<file path="src/rtl/upsampler_pkg.sv">
// upsampler_pkg: mode encodings, default sizes and phase-width helper for the upsampler
package upsampler_pkg;
  localparam logic MODE_ZERO = 1'b0;
  localparam logic MODE_HOLD = 1'b1;
  localparam int W_DEF = 18;
  localparam int CH_DEF = 2;
  localparam int L_DEF = 4;
  function automatic int phase_w(input int l);
    return (l > 1) ? $clog2(l) : 1;
  endfunction
endpackage

</file>
<file path="src/rtl/upsampler_lane.sv">
// upsampler_lane: per-channel hold register and registered output mux
module upsampler_lane #(
  parameter int W = 18
) (
  input  logic         clk,
  input  logic         reset,
  input  logic         sam_en,
  input  logic         int_en,
  input  logic         pass,
  input  logic [W-1:0] x,
  output logic [W-1:0] y
);
  logic [W-1:0] hold;
  always_ff @(posedge clk) begin
    if (reset) begin
      hold <= '0;
      y    <= '0;
    end else begin
      if (sam_en) hold <= x;
      if (int_en) y <= pass ? (sam_en ? x : hold) : '0;
    end
  end
endmodule

</file>
<file path="src/rtl/upsampler_ln.sv">
// upsampler_ln: L-times zero-stuff upsampler; define UPSAMPLER_HOLD_EN to add
// a mode-selectable sample-and-hold option.
module upsampler_ln
  import upsampler_pkg::*;
#(
  parameter int W  = W_DEF,
  parameter int CH = CH_DEF,
  parameter int L  = L_DEF
) (
  input  logic                  clk,
  input  logic                  reset,
  input  logic                  sam_en,
  input  logic                  int_en,
  input  logic                  mode,
  input  logic                  err_clr,
  input  logic [CH*W-1:0]       x_in,
  output logic [CH*W-1:0]       y_out,
  output logic                  y_valid,
  output logic [phase_w(L)-1:0] phase,
  output logic                  err_over,
  output logic                  err_under
);
  localparam int PW = phase_w(L);
  localparam int CW = $clog2(L + 1);
  // cnt counts outputs emitted since the last sample, saturating at L
  logic [CW-1:0] cnt, cnt_eff;
  logic          armed, full, pass;
  logic [PW-1:0] ph_now;
`ifndef UPSAMPLER_HOLD_EN
  logic unused_mode;
  assign unused_mode = mode;
`endif
  always_comb begin
    cnt_eff = sam_en ? '0 : cnt;
    full    = cnt_eff == CW'(L);
    ph_now  = full ? PW'(L - 1) : PW'(cnt_eff);
`ifdef UPSAMPLER_HOLD_EN
    pass    = (ph_now == '0) || (mode == MODE_HOLD);
`else
    pass    = ph_now == '0;
`endif
  end
  always_ff @(posedge clk) begin
    if (reset) begin
      cnt       <= '0;
      armed     <= 1'b0;
      y_valid   <= 1'b0;
      phase     <= '0;
      err_over  <= 1'b0;
      err_under <= 1'b0;
    end else begin
      y_valid   <= int_en;
      if (int_en) phase <= ph_now;
      if (sam_en) armed <= 1'b1;
      cnt       <= (int_en && !full) ? cnt_eff + 1'b1 : cnt_eff;
      err_over  <= (sam_en && armed && cnt < CW'(L)) || (err_over && !err_clr);
      err_under <= (int_en && full && armed) || (err_under && !err_clr);
    end
  end
  for (genvar c = 0; c < CH; c++) begin : g_lane
    upsampler_lane #(.W(W)) u_lane (
      .clk    (clk),
      .reset  (reset),
      .sam_en (sam_en),
      .int_en (int_en),
      .pass   (pass),
      .x      (x_in[c*W +: W]),
      .y      (y_out[c*W +: W])
    );
  end
endmodule

</file>
<file path="config.mk">
export PLATFORM = ihp-sg13g2
export DESIGN_NAME = upsampler_ln
export DESIGN_NICKNAME = d
export VERILOG_FILES = /design/src/rtl/upsampler_pkg.sv /design/src/rtl/upsampler_lane.sv /design/src/rtl/upsampler_ln.sv
export SDC_FILE = /design/constraint.sdc
export NUM_CORES = 1
export LEC_CHECK = 0
export BUFFER_PORTS_ARGS = -buffer_cell sg13g2_buf_2
export CORE_AREA = 18 18 122 135
export DETAILED_ROUTE_END_ITERATION = 16
export DIE_AREA = 0 0 140 153
export HOLD_SLACK_MARGIN = 0.02
export PLACE_DENSITY_LB_ADDON = 0.25
export SETUP_SLACK_MARGIN = 0.02
export SLEW_MARGIN = 20
export SYNTH_ARGS = -nofsm -noshare
export SYNTH_HDL_FRONTEND = slang
export SYNTH_SLANG_ARGS = --single-unit
</file>
<file path="constraint.sdc">
create_clock -name clk -period 1.6 [get_ports clk]
set_input_delay 0.08 -clock clk [delete_from_list [all_inputs] [get_ports clk]]
set_output_delay 0.08 -clock clk [all_outputs]
set_load 0.005 [all_outputs]
</file>
# [Word-level counts from Yosys, hierarchy flattened]
# Cells that the tools add are included.
[totals] word_cells=32 reg_bits=81 output_inout_bits=41
[classes] mux=7 reduce_logical=12 n_eq_ne=1 n_addsub=1 n_lt_le_gt_ge=1
[ops] cell="two-way mux 18 bit" n=4
[ops] cell="logical AND 1 bit" n=7
[ops] cell="two-way mux 3 bit" n=2
[ops] cell="adder 3 x 1 -> 3 bit (second input constant)" n=1
[ops] cell="== test 3 bit (second input constant)" n=1
[ops] cell="< comparator 3 bit (second input constant)" n=1
[ops] cell="logical NOT 1 bit" n=2
[ops] cell="logical NOT 2 bit" n=1
[ops] cell="logical OR 1 bit" n=2
[ops] cell="two-way mux 2 bit" n=1

# [Longest topological paths before layout]
# Gate-level depths: netlist of run 1.
[logic_depth] ltp_word=5 mapped_depth=6 ltp_nobuf=3

# [Hierarchy]
# A second synthesis of run 1 with hierarchy kept.
[unflattened] hier_cells=317 area_unflattened_um2=6132.7
[by_module_without_submodules] mod="upsampler_lane" instances=2 cells_each=138 area_each_um2=2690.8
[by_module_without_submodules] mod="upsampler_ln" instances=1 cells_each=41 area_each_um2=751.2

# [Least setup slack after synthesis of run 1]
# OpenSTA, ideal clock, no wires.
[synth_path] path_type="flip-flop to flip-flop" startpoint="register cnt[1]" endpoint="register g_lane[0].u_lane.y[10]" required_time_ps=1472 stages_incl_launch_ff=6 path_buffers=2 setup_ps=128 synth_period_minus_slack_ps=835 t_arrival_ps=708 slack_ps=765 cell_sequence="dfrbpq_1 nor2_1 nand3b_1 buf_4 buf_2 o21ai_1"
[synth_between] elab_chain_len=5
[synth_rtl] item="from (decl)" line="upsampler_ln.sv:26" source="logic [CW-1:0] cnt, cnt_eff;"
[synth_rtl] item="from (signal assigned)" line="upsampler_ln.sv:55" source="cnt <= (int_en && !full) ? cnt_eff + 1'b1 : cnt_eff;"
[synth_rtl] item="two-way mux 3 bit *" line="upsampler_ln.sv:34" source="cnt_eff = sam_en ? '0 : cnt;"
[synth_rtl] item="== test 3 bit" line="upsampler_ln.sv:35" source="full = cnt_eff == CW'(L);"
[synth_rtl] item="two-way mux 2 bit *" line="upsampler_ln.sv:36" source="ph_now = full ? PW'(L - 1) : PW'(cnt_eff);"
[synth_rtl] item="logical NOT 2 bit *" line="upsampler_ln.sv:40" source="pass = ph_now == '0;"
[synth_rtl] item="two-way mux 18 bit *" line="upsampler_lane.sv:20" source="if (int_en) y <= pass ? (sam_en ? x : hold) : '0;"
[synth_rtl] item="to (signal assigned)" line="upsampler_lane.sv:20"
[synth_rtl] item="to (decl)" line="upsampler_lane.sv:11" source="output logic [W-1:0] y"
# Mark *: on every way between the ends. The rest lies on a longest branch, timed or not.
# A chain may end at the register's enable or synchronous reset.

==> results of run 1 <==
[cells in the final DEF, fill, tap and decap left out, types with 2 or more instances in the layout]
master / netlist / final
a22oi_1: 38 / 38
buf_2: 8 / 84
dfrbpq_1: 81 / 81
tiehi: 1 / 81
nand2b_1: 4 / 4
xor2_1: 2 / 2
inv_1: 4 / 19
dlygate4sd3_1: 0 / 40
nor2b_1: 37 / 37
o21ai_1: 38 / 38
nand3b_1: 2 / 2
nor3_1: 3 / 3
and2_1: 36 / 36
buf_8: 1 / 16
buf_1: 22 / 42
a21oi_1: 43 / 43
nand2_1: 73 / 73
[cell type report]
| type | instances | area, sq um |
|---|---|---|
| Inverter | 4 | 21.8 |
| Tie cell | 81 | 588 |
| Sequential cell | 81 | 3970 |
| Clock inverter | 15 | 81.6 |
| Timing Repair Buffer | 166 | 1720 |
| Multi-Input combinational cell | 280 | 2500 |
| Fill cell | 476 | 2490 |
| Clock buffer | 17 | 392 |
[worst min path at each step]
| stage | depth (start not counted) | endpoint | start |
|---|---|---|---|
| final | 4 | g_lane[1].u_lane.y[17] | int_en |
| after global routing | 4 | g_lane[1].u_lane.y[17] | int_en |
| after CTS | 4 | g_lane[1].u_lane.y[17] | int_en |
| after detailed placement | 3 | g_lane[0].u_lane.hold[9] | x_in[9] |
| after global placement | 3 | g_lane[1].u_lane.hold[1] | x_in[19] |
| after floorplan | 2 | g_lane[1].u_lane.hold[14] | x_in[32] |
[cells by family after synthesis]
kind of cell    count (synthesis)  synth area share (%)
compound gates                119                  16.8
xor+xnor                        2                 0.426
buf+inv                        39                  4.93
flops                          81                  58.3
other cells                     1                 0.107
simple gates                  159                  19.4
[sequential cells by signal (all words and copies together), names as in the netlist]
name / count
err_under: 1
cnt: 3
g_lane.u_lane.hold: 36
err_over: 1
phase: 2
y_valid: 1
armed: 1
g_lane.u_lane.y: 36
[what timing repair did]
| item | 4_1_cts | 5_1_grt |
|---|---|---|
| hold endpoints to repair | 52 | 0 |
| endpoints found under the setup margin | 0 | 0 |
| hold buffers | 40 | 0 |
[metal layers]
metal | vias to the layer above | track usage (%) | share of wire (%)
Metal1 | 1814 | - | -
Metal2 | 1541 | 25.8 | 56
Metal3 | 115 | 12.6 | 40
Metal4 | 0 | 0.172 | 3.9
Metal5 | - | 0 | 0
[critical path: cells and delay by family]
kind	cells	cell delay [ns]
buffers and inverters	4	0.95
AO/OA/AOI/OAI	2	0.21
AND/OR/NAND/NOR	1	0.17
[through the flow]
stage | setup slack, ns | instances | hold slack (ns)
after floorplan | 0.765 | 481 | 0.190
after detailed placement | 0.470 | 572 | 0.271
after CTS | 0.426 | 644 | 0.0203
after global routing | 0.325 | 644 | 0.0344
final | 0.379 | 644 | 0.0384
after global placement | 0.490 | 572 | 0.267
[power breakdown]
| part | internal [mW] | switching [mW] | total (mW) |
|---|---|---|---|
| Combinational | 0.184 | 0.194 | 0.378 |
| Clock | 0.782 | 0.548 | 1.33 |
| Sequential | 2.86 | 0.0259 | 2.88 |
==> results.sh, run 1 <==
export IMPL_n_tap_cell=0
export IMPL_crit_chain="dlygate4sd3_1, buf_2, nor2b_2, buf_1, buf_1, a22oi_1, o21ai_1"
export IMPL_grt_pass1_wl_mm=22.3
export IMPL_grtUsageTotal_pct=9.24
export IMPL_wl_metal3_mm=5.63
export IMPL_wl_mm=14.1
export IMPL_synthToLayoutAreaGrowth_pct=36.1
export IMPL_clk_latency_ns=0.34
export IMPL_crit_fanout=8
export IMPL_leakagePower_nw=221
export IMPL_drv_fanout=1
export IMPL_cp_common_cell="buf_1"
export IMPL_wl_metal2_mm=7.90
export IMPL_post_cts_setup_buffers=0
export IMPL_drt_wirelength_per_cell_um=21.9
export IMPL_synth_ff_type="dfrbpq_1"
export IMPL_initial_core_util_pct=57.9
export IMPL_std_cell_rows=30
export IMPL_fin_crit_ns=1.22
export IMPL_crit_path_end_kind="flop"
export IMPL_drt_iter0_drc=208
export IMPL_cts_tree="done"
export IMPL_tns_ns=0
export IMPL_antenna_found_initial=0
export IMPL_grt_ovfl_total=0
export IMPL_final_nets=673
export IMPL_cp_required_ns=1.80
export IMPL_synthTopCellsByArea="dfrbpq_1, nand2_1, a22oi_1, a21oi_1, o21ai_1"
export IMPL_yosys_warnings=1
export IMPL_grt_pass1_vias=3474
export IMPL_synth_most_common_cell="dfrbpq_1"
export IMPL_wl_metal4_um=556
export IMPL_ys_ff_latch=81
export IMPL_synthTopCellsByCount="dfrbpq_1, nand2_1, a21oi_1"
export IMPL_crit_start="reset"
export IMPL_drive_above_1_share_pct=15.8
export IMPL_synthesis_area_sq_um=6810
export IMPL_r2r_cells=4
export IMPL_synth_top_cell_by_area="dfrbpq_1"
export IMPL_setup_violations=0
export IMPL_drt_pass1_iterations=4
export IMPL_hold_path_class="primary input to flop"
export IMPL_yosysUniqueCellTypes=21
export IMPL_cts_resized=0
export IMPL_cts_root_buf="buf_4"
export IMPL_num_antenna_cells=0
export IMPL_rrSetupSlack_ns=0.41
export IMPL_netlist_area_leader_share_pct=58.3
export IMPL_clock_sinks=81
export IMPL_fp_dieArea_sq_um=21400
export IMPL_regToRegEndpoint="err_under"
export IMPL_arrival_ns=1.42
export IMPL_final_area_sq_um=9270
export IMPL_die_w_um=140
export IMPL_fin_skew_ns=0.00506
export IMPL_numCtsBuffers=17
export IMPL_fmax_mhz=819
export IMPL_grt_max_degree=17
export IMPL_utilization_pct=78.8
export IMPL_slew_headroom_pct=91.9
export IMPL_drtAntennaViolNets=0
export IMPL_portBuffers=81
export IMPL_die_h_um=153
export IMPL_route_detailed_drc=0
export IMPL_avgSynthCellArea_sq_um=17.0
export IMPL_p_total_mw=4.59
export IMPL_ys_seq_area_share_pct=58.3
export IMPL_startpoint_type="primary input"
export IMPL_rsz0062_at_grt="false"
export IMPL_pin_count=83
export IMPL_hold_violations=0
export IMPL_clock_path_buffers=2
export IMPL_core_area_sq_um=11800
export IMPL_drv_cap=0
export IMPL_report_final_slew_viol_count=0
export IMPL_setup_worst_path_class="primary input to flop"
export IMPL_dpl_hpwl_mm=10.2
export IMPL_power_density_nw_per_um2=495
export IMPL_outcome="complete, but fails checks"
export IMPL_reg2reg_from="cnt[2]"
export IMPL_htreeDepth=4
export IMPL_synth_cells=401
export IMPL_num_vias=3470
export IMPL_via_per_inst=5.39
export IMPL_cts_clk_slew_worst_paths_ns=0.03
export IMPL_finalCritPeriodShare_pct=76.3
export IMPL_violations="max-fanout violations"
export IMPL_ir_worst_vdd_mv=6.08
export IMPL_slowest_delay_ns=0.38
export IMPL_worst_slew_pin_slew_ns=0.203
export IMPL_gp_congestion=0.505
export IMPL_worst_path_max_delay_cell="dlygate4sd3_1"
export IMPL_setup_worst_path_end="g_lane[0].u_lane.y[2]"
export IMPL_place_area_sq_um=8140
Note: power is estimated with default switching activity, not from simulation.
==> run 2, diff against run 1 <==
--- a/config.mk
+++ b/config.mk
@@ -6,9 +6,9 @@
 export NUM_CORES = 1
 export LEC_CHECK = 0
 export BUFFER_PORTS_ARGS = -buffer_cell sg13g2_buf_2
-export CORE_AREA = 18 18 122 135
+export CORE_AREA = 18 18 132 146
 export DETAILED_ROUTE_END_ITERATION = 16
-export DIE_AREA = 0 0 140 153
+export DIE_AREA = 0 0 150 164
 export HOLD_SLACK_MARGIN = 0.02
 export PLACE_DENSITY_LB_ADDON = 0.25
 export SETUP_SLACK_MARGIN = 0.02
==> constraint.sdc (replaced) <==
create_clock -name clk -period 1 [get_ports clk]
set_input_delay 0.05 -clock clk [delete_from_list [all_inputs] [get_ports clk]]
set_output_delay 0.05 -clock clk [all_outputs]
set_load 0.005 [all_outputs]
==> results.sh, run 2 (same netlist as run 1, synthesis figures left out) <==
export IMPL_clk_latency_ns=0.34
export IMPL_reg_largest_list="g_lane.u_lane.hold: 36 flops, g_lane.u_lane.y: 36 flops, cnt: 3 flops"
export IMPL_worst_path_max_delay_cell="dlygate4sd3_1"
export IMPL_numCtsBuffers=17
export IMPL_startpoint_type="primary input"
export IMPL_setup_violations=0
export IMPL_rrSetupSlack_ns=0.09
export IMPL_synthToLayoutAreaGrowth_pct=39.6
export IMPL_drv_cap=0
export IMPL_portBuffers=81
export IMPL_drt_wirelength_per_cell_um=20.7
export IMPL_grtUsageTotal_pct=7.98
export IMPL_htreeDepth=4
export IMPL_p_sw_share_pct=16.8
export IMPL_worstHoldEndpoint="cnt[1]"
export IMPL_r2r_cells=6
export IMPL_seq_power_share_pct=62.3
export IMPL_final_area_sq_um=9510
export IMPL_p_comb_share_pct=8.6
export IMPL_p_int_mw=6.15
export IMPL_num_antenna_cells=0
export IMPL_hold_violations=0
export IMPL_wl_metal2_mm=7.63
export IMPL_crit_path_end_kind="flop"
export IMPL_cp_common_cell="buf_1"
export IMPL_worst_slew_pin_slew_ns=0.193
export IMPL_outcome="complete, but fails checks"
export IMPL_num_vias=3378
export IMPL_drtAntennaViolNets=0
export IMPL_wl_mm=13.7
export IMPL_crit_chain="buf_2, inv_1, buf_1, buf_1, nand2_1, a21oi_1, dlygate4sd3_1"
export IMPL_setup_worst_path_class="primary input to flop"
export IMPL_grt_max_degree=17
export IMPL_clock_sinks=81
export IMPL_die_w_um=150
export IMPL_fmax_mhz=1080
export IMPL_tns_ns=0
export IMPL_min_from="sam_en"
export IMPL_die_h_um=164
export IMPL_violations="max-fanout violations"
export IMPL_slowest_delay_ns=0.40
export IMPL_dpl_hpwl_mm=10.0
export IMPL_fin_crit_ns=0.922
export IMPL_route_detailed_drc=0
export IMPL_wl_metal3_mm=5.83
export IMPL_rsz0062_at_grt="true"
export IMPL_finalCritPeriodShare_pct=92.2
export IMPL_cts_root_buf="buf_4"
export IMPL_drt_iter0_drc=135
export IMPL_arrival_ns=1.14
export IMPL_nFillCells=739
export IMPL_final_seq_area_sq_um=3970
export IMPL_crit_fanout=8
export IMPL_std_cell_rows=33
export IMPL_report_final_slew_viol_count=0
export IMPL_p_clk_share_pct=29.0
export IMPL_pin_count=83
export IMPL_switchingPower_mw=1.24
export IMPL_grt_ovfl_total=0
export IMPL_reg2reg_from="cnt[1]"
export IMPL_whs_ns=0.0353
export IMPL_via_per_inst=5.10
export IMPL_multi_input_area_sq_um=2500
export IMPL_mostFrequentLayoutCell="buf_2"
export IMPL_power_density_nw_per_um2=778
export IMPL_wl_metal4_um=238
export IMPL_drv_fanout=1
export IMPL_ir_worst_vdd_mv=17.3
export IMPL_initial_core_util_pct=48.0
export IMPL_cpLargestDelayFamily="buffers and inverters"
export IMPL_drive_above_1_share_pct=17.7
export IMPL_grt_pass1_vias=3548
export IMPL_layout_common_cells="buf_2, tiehi, dfrbpq_1"
export IMPL_grt_pass1_wl_mm=22.4
export IMPL_fin_skew_ns=0.00756
export IMPL_core_area_sq_um=14200
export IMPL_critPathBufInv=5
export IMPL_holdPathStages=3
export IMPL_leakagePower_nw=347
export IMPL_cp_required_ns=1.22
export IMPL_hold_path_class="primary input to flop"
export IMPL_p_total_mw=7.39
export IMPL_fp_dieArea_sq_um=24600
export IMPL_cts_tree="done"
export IMPL_drt_pass1_iterations=4
export IMPL_n_tap_cell=0
export IMPL_gp_congestion=0.495
export IMPL_slew_headroom_pct=92.3
export IMPL_final_nets=691
export IMPL_cts_clk_slew_worst_paths_ns=0.03
export IMPL_clock_path_buffers=2
export IMPL_antenna_found_initial=0
export IMPL_regToRegEndpoint="g_lane[1].u_lane.y[11]"
export IMPL_place_area_sq_um=8300
-- run 2: cell types whose count changed in the layout (fill, tap and decap cells not counted), sizes merged --
| cell | delta |
|---|---|
| buf | +16 |
| dlygate4sd3 | +2 |
-- run 2: layout make-up --
cell class	instances	area share, %
Sequential cell	81	41.8
Multi-Input combinational cell	280	26.3
Timing Repair Buffer	184	20.6
Tie cell	81	6.18
Clock buffer	17	4.12
Clock inverter	15	0.859
Inverter	4	0.229
-- run 2: worst max path at each step --
stage / cells past startpoint / endpoint / start / slack (ns)
3_5_place_dp: 6 / g_lane[0].u_lane.y[13] / int_en / 0.05
6_report: 7 / g_lane[0].u_lane.hold[17] / sam_en / 0.08
3_3_place_gp: 6 / g_lane[0].u_lane.y[9] / int_en / 0.07
2_1_floorplan: 5 / g_lane[0].u_lane.y[10] / cnt[1] / 0.16
5_1_grt: 5 / g_lane[0].u_lane.y[6] / cnt[1] / 0.01
4_1_cts: 7 / g_lane[0].u_lane.y[13] / int_en / 0.04
-- run 2: repair_timing --
item / in CTS / in global routing
setup buffers: 0 / 5
resized for setup: 0 / 7
hold buffers: 41 / 1
endpoints found under the hold margin: 73 / 1
setup endpoints to repair: 0 / 25
-- run 2: metrics by stage --
stage / util [%] / std cells / worst slack (ns)
4_1_cts: 66.5 / 656 / 0.0407
5_1_grt: 67.0 / 662 / 0.0131
3_5_place_dp: 58.5 / 583 / 0.0503
3_3_place_gp: 58.5 / 583 / 0.0744
2_1_floorplan: - / 481 / 0.165
6_report: 67.0 / 662 / 0.0777
-- run 2: tightest hold or removal path: cells and delay by family --
kind,cells,cell delay [ns]
buffers and inverters,2,0.22
AND/OR/NAND/NOR,1,0.06
-- run 2: power groups by stage --
| stage | registers, mW | clock network [mW] | logic (mW) |
|---|---|---|---|
| finish | 4.61 | 2.15 | 0.638 |
| detailed placement | 4.65 | 0 | 0.527 |
| global placement | 4.65 | 0 | 0.518 |
| floorplan | 4.65 | 0 | 0.299 |
| global route | 4.62 | 2.34 | 0.712 |
| CTS | 4.61 | 2.18 | 0.626 |
-- run 2: per-layer routing --
| layer | GRT usage, % | share of wire [%] | vias up |
|---|---|---|---|
| Metal2 | 20.5 | 56 | 1470 |
| Metal1 | - | - | 1850 |
| Metal5 | 0 | 0 | - |
| Metal3 | 12.2 | 43 | 58 |
| Metal4 | 0.0932 | 1.7 | 0 |
==> run 3, diff against run 2 <==
--- a/config.mk
+++ b/config.mk
@@ -6,9 +6,9 @@
 export NUM_CORES = 1
 export LEC_CHECK = 0
 export BUFFER_PORTS_ARGS = -buffer_cell sg13g2_buf_2
-export CORE_AREA = 18 18 132 146
+export CORE_AREA = 18 18 126 139
 export DETAILED_ROUTE_END_ITERATION = 16
-export DIE_AREA = 0 0 150 164
+export DIE_AREA = 0 0 144 157
 export HOLD_SLACK_MARGIN = 0.02
 export PLACE_DENSITY_LB_ADDON = 0.25
 export SETUP_SLACK_MARGIN = 0.02
==> constraint.sdc (replaced) <==
create_clock -name clk -period 0.9 [get_ports clk]
set_input_delay 0.045 -clock clk [delete_from_list [all_inputs] [get_ports clk]]
set_output_delay 0.045 -clock clk [all_outputs]
set_load 0.1 [all_outputs]
==> results.sh, run 3 (same netlist as run 1, synthesis figures left out) <==
export IMPL_wl_mm=13.8
export IMPL_slew_headroom_pct=91.1
export IMPL_grt_pass1_wl_mm=22.2
export IMPL_final_nets=688
export IMPL_clock_path_buffers=2
export IMPL_hold_path_class="primary input to flop"
export IMPL_switchingPower_mw=1.68
export IMPL_n_tap_cell=0
export IMPL_report_final_slew_viol_count=0
export IMPL_clk_latency_ns=0.33
export IMPL_antenna_found_initial=0
export IMPL_num_antenna_cells=0
export IMPL_grt_max_degree=17
export IMPL_fin_crit_ns=0.866
export IMPL_die_h_um=157
export IMPL_drtAntennaViolNets=0
export IMPL_fmax_mhz=1150
export IMPL_route_detailed_drc=0
export IMPL_portBuffers=81
export IMPL_place_area_sq_um=8320
export IMPL_via_per_inst=5.28
export IMPL_crit_fanout=5
export IMPL_pin_count=83
export IMPL_startpoint_type="flop"
export IMPL_final_seq_area_sq_um=3970
export IMPL_ir_worst_vdd_mv=16.1
export IMPL_htreeDepth=4
export IMPL_p_clk_share_pct=27.9
export IMPL_hold_violations=0
export IMPL_leakagePower_nw=257
export IMPL_p_sw_share_pct=19.7
export IMPL_cts_tree="done"
export IMPL_r2r_cells=5
export IMPL_cts_root_buf="buf_4"
export IMPL_whs_ns=0.0368
export IMPL_worst_slew_pin_slew_ns=0.224
export IMPL_drv_cap=0
export IMPL_grtUsageTotal_pct=8.57
export IMPL_final_area_sq_um=9570
export IMPL_cp_required_ns=1.10
export IMPL_cts_clk_slew_worst_paths_ns=0.04
export IMPL_drv_fanout=1
export IMPL_arrival_ns=1.06
export IMPL_power_density_nw_per_um2=892
export IMPL_reg_largest_list="g_lane.u_lane.hold: 36 flops, g_lane.u_lane.y: 36 flops, cnt: 3 flops"
export IMPL_initial_core_util_pct=54.0
export IMPL_fp_dieArea_sq_um=22600
export IMPL_drive_above_1_share_pct=18.2
export IMPL_grt_pass1_vias=3595
export IMPL_setup_worst_path_class="flop to flop"
export IMPL_synthToLayoutAreaGrowth_pct=40.5
export IMPL_wl_metal4_um=265
export IMPL_drt_pass1_iterations=6
export IMPL_finalCritPeriodShare_pct=96.2
export IMPL_p_comb_share_pct=12.1
export IMPL_setup_violations=0
export IMPL_num_vias=3477
export IMPL_rsz0062_at_grt="true"
export IMPL_p_int_mw=6.85
export IMPL_seq_power_share_pct=60.0
export IMPL_layout_cells_non_filler=659
export IMPL_multi_input_area_sq_um=2500
export IMPL_violations="max-fanout violations"
export IMPL_nFillCells=561
export IMPL_wl_metal2_mm=7.83
export IMPL_drt_iter0_drc=199
export IMPL_wl_metal3_mm=5.66
export IMPL_outcome="complete, but fails checks"
export IMPL_dp_cells=584
export IMPL_clock_sinks=81
export IMPL_mostFrequentLayoutCell="buf_2"
export IMPL_grt_ovfl_total=0
export IMPL_std_cell_rows=31
export IMPL_numCtsBuffers=17
export IMPL_drt_wirelength_per_cell_um=20.9
export IMPL_dp_slack_ns=0.0297
export IMPL_die_w_um=144
export IMPL_core_area_sq_um=12600
export IMPL_gp_congestion=0.509
export IMPL_holdPathStages=3
export IMPL_worst_slack_ns=0.0342
export IMPL_dpl_hpwl_mm=9.74
export IMPL_layout_common_cells="buf_2, tiehi, dfrbpq_1"
export IMPL_fin_skew_ns=0.00448
export IMPL_crit_path_end_kind="flop"
==> run 3: changes by cell type in the layout (fill, tap and decap cells not counted), sizes merged <==
cell | before | now
buf | 159 | 160
dlygate4sd3 | 42 | 38
==> run 3: layout make-up <==
cell class                      count  share of cell area (%)
Sequential cell                    81                    41.5
Multi-Input combinational cell    280                    26.2
Timing Repair Buffer              181                    21.0
Tie cell                           81                    6.15
Clock buffer                       17                    4.10
Clock inverter                     15                   0.854
Inverter                            4                   0.228
==> run 3: stage by stage <==
| step | util (%) | TNS [ns] | power (mW) |
|---|---|---|---|
| CTS | 74.8 | 0 | 8.51 |
| detailed placement | 66.1 | 0 | 6.05 |
| floorplan | - | 0 | 5.80 |
| finish | 75.9 | 0 | 8.54 |
| global placement | 66.1 | 0 | 6.04 |
| global route | 75.9 | -0.0934 | 8.80 |
==> run 3: worst max-delay path, stage by stage (launching register included) <==
cell and delay [ns]:
dfrbpq_2 0.19, nor2_2 0.07, nand3b_1 0.16, buf_4 0.14, buf_1 0.07, o21ai_1 0.11
==> run 3: final timing paths <==
kind,start,end,slack (ns)
max reg2reg,cnt[0],g_lane[1].u_lane.y[2],0.03
min,sam_en,cnt[1],0.04
max,cnt[0],g_lane[1].u_lane.y[2],0.03
min reg2reg,g_lane[0].u_lane.hold[17],g_lane[0].u_lane.y[17],0.30
==> run 3: what timing repair did <==
item / in CTS / in global routing
endpoints found under the hold margin: 72 / 0
setup endpoints to repair: 0 / 24
hold buffers: 38 / 0
setup buffers: 0 / 5
resized for setup: 0 / 13
==> run 3: per-layer routing <==
layer,global-route usage (%),vias up,share of wire (%)
Metal1,-,1847,-
Metal2,23.5,1555,57
Metal3,12.4,75,41
Metal4,0.0634,0,1.9
Metal5,0,-,0
==> run 3: power groups by stage <==
stage | clock network [mW] | logic, mW | registers, mW
5_1_grt | 2.57 | 1.11 | 5.13
2_1_floorplan | 0 | 0.333 | 5.46
3_5_place_dp | 0 | 0.886 | 5.17
6_report | 2.38 | 1.03 | 5.12
3_3_place_gp | 0 | 0.875 | 5.16
4_1_cts | 2.41 | 0.991 | 5.12
